==> src/rtl/reg_mux_n.sv <==
// reg_mux_n
//   Registered N:1 datapath multiplexer feeding a 2-entry output queue.
//   Each accepted transfer stores {selected word, sel, bad} where bad marks
//   an out-of-range select (its data word is forced to zero). An
//   out-of-range push also sets the sticky err_flag.
//   NUM_IN must not exceed 2**SEL_W.
//
// Ports
//   clk, rst             clock, asynchronous active-high reset
//   in_data, sel         packed inputs (input k at [k*WIDTH +: WIDTH]), index
//   in_valid, in_ready   producer handshake
//   out_data, out_sel,   head-of-queue word, its select value and
//   out_bad              out-of-range tag (all zero while the queue is empty)
//   out_valid, out_ready consumer handshake
//   err_flag, err_clr    sticky out-of-range flag and its synchronous clear
module reg_mux_n #(
  parameter int WIDTH  = 32,
  parameter int NUM_IN = 3,
  parameter int SEL_W  = 2
) (
  input  logic                    clk,
  input  logic                    rst,
  input  logic [NUM_IN*WIDTH-1:0] in_data,
  input  logic [SEL_W-1:0]        sel,
  input  logic                    in_valid,
  output logic                    in_ready,
  output logic [WIDTH-1:0]        out_data,
  output logic [SEL_W-1:0]        out_sel,
  output logic                    out_bad,
  output logic                    out_valid,
  input  logic                    out_ready,
  output logic                    err_flag,
  input  logic                    err_clr
);

  // Entry 0 is always the head; entry 1 only holds data when count = 2.
  logic [1:0]       count, count_nxt;
  logic [WIDTH-1:0] data0, data1, data0_nxt, data1_nxt;
  logic [SEL_W-1:0] sel0, sel1, sel0_nxt, sel1_nxt;
  logic             bad0, bad1, bad0_nxt, bad1_nxt;
  logic             err_q, err_nxt;

  logic             push, pop;
  logic [WIDTH-1:0] mux_data;
  logic             mux_hit;

  // in_ready comes from registered state only, so there is no path from
  // out_ready back to the producer.
  assign in_ready  = !rst && (count != 2'd2);
  assign out_valid = (count != 2'd0);
  assign push      = in_valid && in_ready;
  assign pop       = out_valid && out_ready;

  // Explicit equality per input instead of a variable part-select, so an
  // out-of-range index can never read beyond the packed vector.
  always_comb begin
    mux_data = '0;
    mux_hit  = 1'b0;
    for (int k = 0; k < NUM_IN; k++) begin
      if (sel == SEL_W'(k)) begin
        mux_data = in_data[k*WIDTH +: WIDTH];
        mux_hit  = 1'b1;
      end
    end
  end

  always_comb begin
    count_nxt = count;
    data0_nxt = data0;
    sel0_nxt  = sel0;
    bad0_nxt  = bad0;
    data1_nxt = data1;
    sel1_nxt  = sel1;
    bad1_nxt  = bad1;
    case ({push, pop})
      2'b10: begin
        count_nxt = count + 2'd1;
        if (count == 2'd0) begin
          data0_nxt = mux_data;
          sel0_nxt  = sel;
          bad0_nxt  = !mux_hit;
        end else begin
          data1_nxt = mux_data;
          sel1_nxt  = sel;
          bad1_nxt  = !mux_hit;
        end
      end
      2'b01: begin
        count_nxt = count - 2'd1;
        data0_nxt = data1;
        sel0_nxt  = sel1;
        bad0_nxt  = bad1;
        data1_nxt = '0;
        sel1_nxt  = '0;
        bad1_nxt  = 1'b0;
      end
      2'b11: begin
        // push needs count < 2 and pop needs count > 0, so count is 1 here:
        // the new word replaces the departing head directly.
        data0_nxt = mux_data;
        sel0_nxt  = sel;
        bad0_nxt  = !mux_hit;
      end
      default: ;
    endcase
  end

  // A bad push in the same cycle as err_clr keeps the flag set.
  always_comb begin
    err_nxt = err_q;
    if (err_clr) err_nxt = 1'b0;
    if (push && !mux_hit) err_nxt = 1'b1;
  end

  always_ff @(posedge clk or posedge rst) begin
    if (rst) begin
      count <= 2'd0;
      data0 <= '0;
      sel0  <= '0;
      bad0  <= 1'b0;
      data1 <= '0;
      sel1  <= '0;
      bad1  <= 1'b0;
      err_q <= 1'b0;
    end else begin
      count <= count_nxt;
      data0 <= data0_nxt;
      sel0  <= sel0_nxt;
      bad0  <= bad0_nxt;
      data1 <= data1_nxt;
      sel1  <= sel1_nxt;
      bad1  <= bad1_nxt;
      err_q <= err_nxt;
    end
  end

  assign out_data = out_valid ? data0 : '0;
  assign out_sel  = out_valid ? sel0  : '0;
  assign out_bad  = out_valid && bad0;
  assign err_flag = err_q;

endmodule
==> config.mk <==
export PLATFORM = ihp-sg13g2
export DESIGN_NAME = reg_mux_n
export DESIGN_NICKNAME = d
export VERILOG_FILES = /design/src/rtl/reg_mux_n.sv
export SDC_FILE = /design/constraint.sdc
export NUM_CORES = 1
export LEC_CHECK = 0
export BUFFER_PORTS_ARGS = -buffer_cell sg13g2_buf_2
export CORE_MARGIN = 20
export CORE_UTILIZATION = 48
export CTS_CLUSTER_DIAMETER = 100
export DETAILED_ROUTE_END_ITERATION = 8
export HOLD_SLACK_MARGIN = 0.15
export PLACE_DENSITY = 0.81
export SLEW_MARGIN = 15
export SYNTH_ARGS = -nofsm -noshare
export SYNTH_HDL_FRONTEND = slang
export SYNTH_SLANG_ARGS = --single-unit
==> constraint.sdc <==
create_clock -name clk -period 1.7 [get_ports clk]
set_clock_uncertainty 0.2 [all_clocks]
set_input_delay 0.085 -clock clk [delete_from_list [all_inputs] [get_ports clk]]
set_output_delay 0.085 -clock clk [all_outputs]
set_load 0.01 [all_outputs]
==> impl_metrics.csv, run 1 <==
group,metric,value,unit
run_status,outcome,"complete, but fails checks",
run_status,violations,"max-fanout violations",
floorplanning,initial_core_util,49.8,%
cells_and_area,n_antenna_cell,0,
yosys,avgSynthCellArea,17.0,sq um
detailed_routing,drt_iter0_markers,567,
yosys,synth_cells,439,
yosys,syn_nets,542,
yosys,ys_seq_area_share,47.8,%
clocking,clock_sinks,73,
worst_hold_path,min_path_cells,2,
sta,min_period,1680,ps
sta,period_share,98.7,%
grt,grt_pass1_wl,36.1,mm
grt,grt_usage,12.1,%
sta,hold_violations,0,
grt,grt-ovfl-total,0,
setup_path,r2r-end,"data1[6]$_DFFE_PP0P_",
place,port_buffers,140,
detailed_routing,drt_first_pass_iters,5,
setup_path,worstSetupStartpointType,"primary input",
yosys,ys_types,23,
yosys,synth_area_leader_cell,"dfrbpq_1",
floorplanning,io_pins,141,
setup_path,r2r_setup_slack,40,ps
grt,grt_antenna_before_repair,0,
floorplanning,n_tap_cell,0,
sta,final_max_slew_viol_count,0,
setup_path,crit_path_max_fanout,8,
pwr,powerDensity,565,nW/um^2
cells_and_area,nets,869,
detailed_routing,drtAntennaViolNets,0,
floorplanning,die_h,165,um
cells_and_area,final_util,77.4,%
sta,drv_fanout,1,
detailed_routing,drc,0,
clocking,numCtsBuffers,17,
worst_hold_path,whs_endpoint,"data0[25]$_DFFE_PP0P_",
yosys,synth_area,7480,sq um
floorplanning,die_w,165,um
setup_path,r2r-start,"count[0]$_DFFE_PP0P_",
setup_path,cp.required,1710,ps
clocking,cts.reportedPaths.clkPinSlew,40,ps
cells_and_area,syn_to_final_growth,55.5,%
place,hpwlAfterDp,14.6,mm
cells_and_area,final_cell_mix,"buf_2, dlygate4sd3_1, dfrbpq_1",
sta,finalSetupTns,0,ps
setup_path,arrival,1690,ps
worst_hold_path,hold_path.class,"flip-flop to flip-flop",
cells_and_area,fillers,518,
clocking,cts_tree,"built",
pwr,p_leak,347,nW
cells_and_area,drive_gt1_share,22.4,%
clocking,clk_path_buf_depth,2,
clocking,htreeDepth,4,
place,dpl.cell_count,601,
worst_hold_path,min_from,"data1[25]$_DFFE_PP0P_",
sta,fmax,0.596,GHz
yosys,ys_ff_latch,73,
cells_and_area,fin_cells,771,
detailed_routing,totalWireLength,26.4,mm
detailed_routing,wire_per_inst,34.3,um
sta,finalSetupViolCount,0,
sta,worst_pin_slew,263,ps
sta,timing.slew.headroom,89.5,%
yosys,ys_warn_count,1,
pwr,irDropWorstVdd,0.0117,V
clocking,cts_root_buffer,"buf_4",
cells_and_area,final_common_cell,"buf_2",
detailed_routing,vias,5140,
yosys,synthTopCellsByArea,"dfrbpq_1, mux2_1, o21ai_1",
pwr,fin_total_pwr,6.57,mW
detailed_routing,viasPerCell,6.67,
grt,grt_max_degree,17,
job,maxCapViolations,0,
place,routabilityCongestion,0.551,
setup_path,endpoint_kind,"flip-flop",
setup_path,path_class,"primary input to flip-flop",
floorplanning,die_area,27200,sq um
clocking,clk_latency,330,ps
yosys,synth_top_area_share,47.8,%
grt,first_global_vias,4864,
floorplanning,rows,32,
floorplanning,core-area,15000,sq um
setup_path,r2r_cells,5,
## what timing repair did
| item | in CTS | in global routing |
|---|---|---|
| hold buffers | 126 | 17 |
| setup buffers | 0 | 3 |
| endpoints found under the hold margin | 97 | 19 |
| pin swaps | 0 | 1 |
| resized for setup | 1 | 7 |
| setup endpoints to repair | 3 | 48 |
| cloned | 0 | 0 |
## worst max-delay path by stage
stage / from / end / slack, ps / cells past startpoint
2_1_floorplan: count[0]$_DFFE_PP0P_ / data1[0]$_DFFE_PP0P_ / 440 / 8
3_3_place_gp: count[0]$_DFFE_PP0P_ / data1[5]$_DFFE_PP0P_ / 190 / 5
3_5_place_dp: count[0]$_DFFE_PP0P_ / data0[28]$_DFFE_PP0P_ / 120 / 5
4_1_cts: sel[1] / data0[7]$_DFFE_PP0P_ / 20 / 9
5_1_grt: count[0]$_DFFE_PP0P_ / out_data[25] / -50 / 5
6_report: sel[1] / data0[11]$_DFFE_PP0P_ / 20 / 9
## critical path: stages
cell and delay, ps:
dlygate4sd3_1 370, buf_8 100, buf_4 120, buf_8 100
mux2_1 150, dlygate4sd3_1 380, a22oi_1 140, and2_1 140
o21ai_1 90
## logic make-up (layout without fill, tap and decap cells)
kind of cell	count (synthesis)	after routing	share of synthesized area, %
simple gates	139	139	16.4
compound gates	109	109	15.3
flops	73	73	47.8
mux	52	52	12.6
buf+inv	66	398	7.88
## metrics by stage
| step | hold slack (ps) | cell area [sq um] | setup WS [ps] |
|---|---|---|---|
| floorplan | -34.0 | 7480 | 436 |
| global placement | 35.5 | 8820 | 194 |
| detailed placement | 54.0 | 8820 | 121 |
| CTS | 87.1 | 11300 | 15.3 |
| global route | 139 | 11600 | -46.3 |
| finish | 117 | 11600 | 22.7 |
## flip-flops by register name, summed over array words and instances, names as in the netlist
register / cells
bad1: 1
sel0: 2
data1: 32
sel1: 2
err_flag: 1
bad0: 1
data0: 32
count: 2
## synth_stat cells
master,count
dfrbpq_1,73
o21ai_1,57
mux2_1,52
and2_1,50
nor2_1,38
a22oi_1,32
inv_1,24
nand2_1,19
buf_2,18
nand3b_1,18
a221oi_1,17
buf_1,14
buf_4,7
nor2b_1,4
nand2b_1,3
nand3_1,3
a21oi_1,2
buf_8,2
or2_1,2
a21oi_2,1
buf_16,1
nand4_1,1
or3_1,1
## report_power, final
group	switching [mW]	total, mW	internal (mW)
Combinational	0.912	2.02	1.11
Sequential	0.219	3.32	3.10
Clock	0.513	1.23	0.721
Total	1.64	6.57	4.93
## routing by layer
layer	global-route usage (%)	wire length, um	up-vias
Metal2	32.5	13500	2426
Metal3	15.7	9690	459
Metal5	0.0398	21	-
Metal4	2.42	3170	9
Metal1	-	-	2246
## cell type report
cell class | count | area [sq um] | area share (%)
Inverter | 24 | 134 | 1.15
Multi-Input combinational cell | 300 | 3320 | 28.5
Sequential cell | 73 | 3580 | 30.7
Clock buffer | 17 | 392 | 3.37
Clock inverter | 7 | 38.1 | 0.327
Timing Repair Buffer | 350 | 4180 | 35.9
No activity file was read; power rests on OpenSTA's default activity.
==> inputs of run 2 (changes only) <==
--- a/config.mk
+++ b/config.mk
@@ -5,7 +5,7 @@
 export SDC_FILE = /design/constraint.sdc
 export NUM_CORES = 1
 export LEC_CHECK = 0
-export BUFFER_PORTS_ARGS = -buffer_cell sg13g2_buf_2
+export BUFFER_PORTS_ARGS = -buffer_cell sg13g2_buf_4
 export CORE_MARGIN = 20
 export CORE_UTILIZATION = 48
 export CTS_CLUSTER_DIAMETER = 100
==> impl_metrics.csv, run 2 (synthesis gave the netlist of run 1 again) <==
group,metric,value,unit
job,maxCapViolations,0,
grt,first_global_vias,4869,
clocking,clock_sinks,73,
cells_and_area,n_antenna_cell,0,
sta,finalSetupViolCount,2,
setup_path,crit_path_max_incr_delay,470,ps
place,port_buffers,140,
setup_path,endpoint_kind,"flip-flop",
sta,worst_pin_slew,257,ps
floorplanning,initial_core_util,49.8,%
detailed_routing,drt_first_pass_iters,4,
setup_path,path_class,"primary input to flip-flop",
cells_and_area,nets,869,
setup_path,cp_common_cell,"dlygate4sd3_1",
detailed_routing,wire_per_inst,33.4,um
detailed_routing,drc,0,
setup_path,crit_family,"buffers and inverters",
sta,fmax,0.584,GHz
pwr,p_leak,332,nW
cells_and_area,final_cell_mix,"buf_4, dlygate4sd3_1, dfrbpq_1",
floorplanning,core-area,15000,sq um
setup_path,cp_num_buf_inv,4,
floorplanning,die_w,165,um
clocking,cts.reportedPaths.clkPinSlew,30,ps
cells_and_area,fin_area,12300,sq um
setup_path,worstSetupStartpointType,"primary input",
pwr,powerDensity,556,nW/um^2
floorplanning,die_area,27200,sq um
clocking,cts_root_buffer,"buf_4",
place,hpwlAfterDp,14.7,mm
detailed_routing,drtAntennaViolNets,0,
sta,min_period,1710,ps
sta,timing.slew.headroom,89.7,%
sta,hold_violations,0,
grt,grt_pass1_wl,35.7,mm
grt,grt_antenna_before_repair,0,
grt,grt_max_degree,17,
setup_path,worstPathCellList,"dlygate4sd3_1 -> buf_4 -> nand2b_1 -> nor2_1 -> buf_1 -> dlygate4sd3_1 -> nand3b_1 -> o21ai_1",
floorplanning,die_h,165,um
setup_path,slowest_stage,"dlygate4sd3_1",
run_status,outcome,"complete, but fails checks",
detailed_routing,viasPerCell,6.44,
clocking,numCtsBuffers,17,
sta,fin_ws,-10.9,ps
floorplanning,rows,32,
pwr,irDropWorstVdd,0.00677,V
clocking,clk_latency,330,ps
detailed_routing,totalWireLength,25.8,mm
sta,drv_fanout,1,
cells_and_area,drive_gt1_share,23.6,%
cells_and_area,seqCellArea,3580,sq um
setup_path,cp.required,1690,ps
floorplanning,io_pins,141,
cells_and_area,largestRegisters,"data0 (32), data1 (32)",
cells_and_area,final_util,82.0,%
cells_and_area,final_common_cell,"buf_4",
cells_and_area,syn_to_final_growth,64.9,%
detailed_routing,drt_iter0_markers,387,
detailed_routing,vias,4968,
grt,grt-ovfl-total,0,
floorplanning,n_tap_cell,0,
place,routabilityCongestion,0.544,
clocking,htreeDepth,4,
setup_path,crit_path_max_fanout,6,
clocking,clk_path_buf_depth,2,
cells_and_area,fillers,437,
sta,final_max_slew_viol_count,0,
worst_hold_path,hold_path.class,"flip-flop to flip-flop",
place,placed_cell_area,9630,sq um
grt,grt_usage,11.8,%
cells_and_area,multiInputGateArea,3320,sq um
run_status,violations,"max-fanout violations, negative setup slack",
clocking,cts_tree,"built",
sta,period_share,101,%
pwr,fin_total_pwr,6.86,mW
setup_path,arrival,1700,ps
-- run 2: timing repair --
item | CTS | global route
setup endpoints to repair | 7 | 58
hold endpoints to repair | 101 | 6
cloned | 0 | 0
gates resized for setup | 2 | 19
setup buffers | 0 | 5
pin swaps | 0 | 3
hold buffers | 127 | 6
-- run 2: tightest hold or removal path: stages (launching register included) --
cell      delay [ps]
dfrbpq_1         180
nor2_1            70
a221oi_1          40
-- run 2: where the power goes --
part	internal [mW]	total, mW	switching (mW)
clock	0.722	1.23	0.513
combinational	1.38	2.32	0.947
sequential	3.10	3.30	0.205
total	5.20	6.86	1.66
-- run 2: final cells by class --
type,instances,share of cell area (%)
Clock buffer,17,3.18
Clock inverter,7,0.309
Inverter,24,1.09
Multi-Input combinational cell,300,26.9
Sequential cell,73,29.0
Timing Repair Buffer,350,39.5
-- run 2: final timing paths --
path	cells past startpoint	endpoint	from	slack [ps]
max in group asynchronous	6	data0[18]$_DFFE_PP0P_	rst	150
min in group asynchronous	4	data1[13]$_DFFE_PP0P_	rst	570
worst min register to register	2	data0[26]$_DFFE_PP0P_	data0[26]$_DFFE_PP0P_	130
worst min-delay path	2	data0[26]$_DFFE_PP0P_	data0[26]$_DFFE_PP0P_	130
worst max register to register	7	data1[6]$_DFFE_PP0P_	count[0]$_DFFE_PP0P_	10
worst max-delay path	8	data1[14]$_DFFE_PP0P_	rst	-10
-- run 2: through the flow --
step	setup TNS [ps]	hold slack, ps	instances	setup WS [ps]
after global placement	0	50.4	609	282
final	-12.1	125	771	-10.9
after global routing	-173	154	771	-69.6
after CTS	0	122	760	12.4
after floorplan	0	-34.0	439	436
after detailed placement	0	49.2	609	218
-- run 2: per-layer routing --
metal / part of all wire, % / vias to the layer above / global-route usage [%] / routed length (um)
Metal5: 0.32 / - / 0 / 82
Metal4: 11 / 10 / 0.525 / 2770
Metal3: 37 / 329 / 15.6 / 9540
Metal2: 52 / 2381 / 33.2 / 13400
Metal1: - / 2248 / - / -
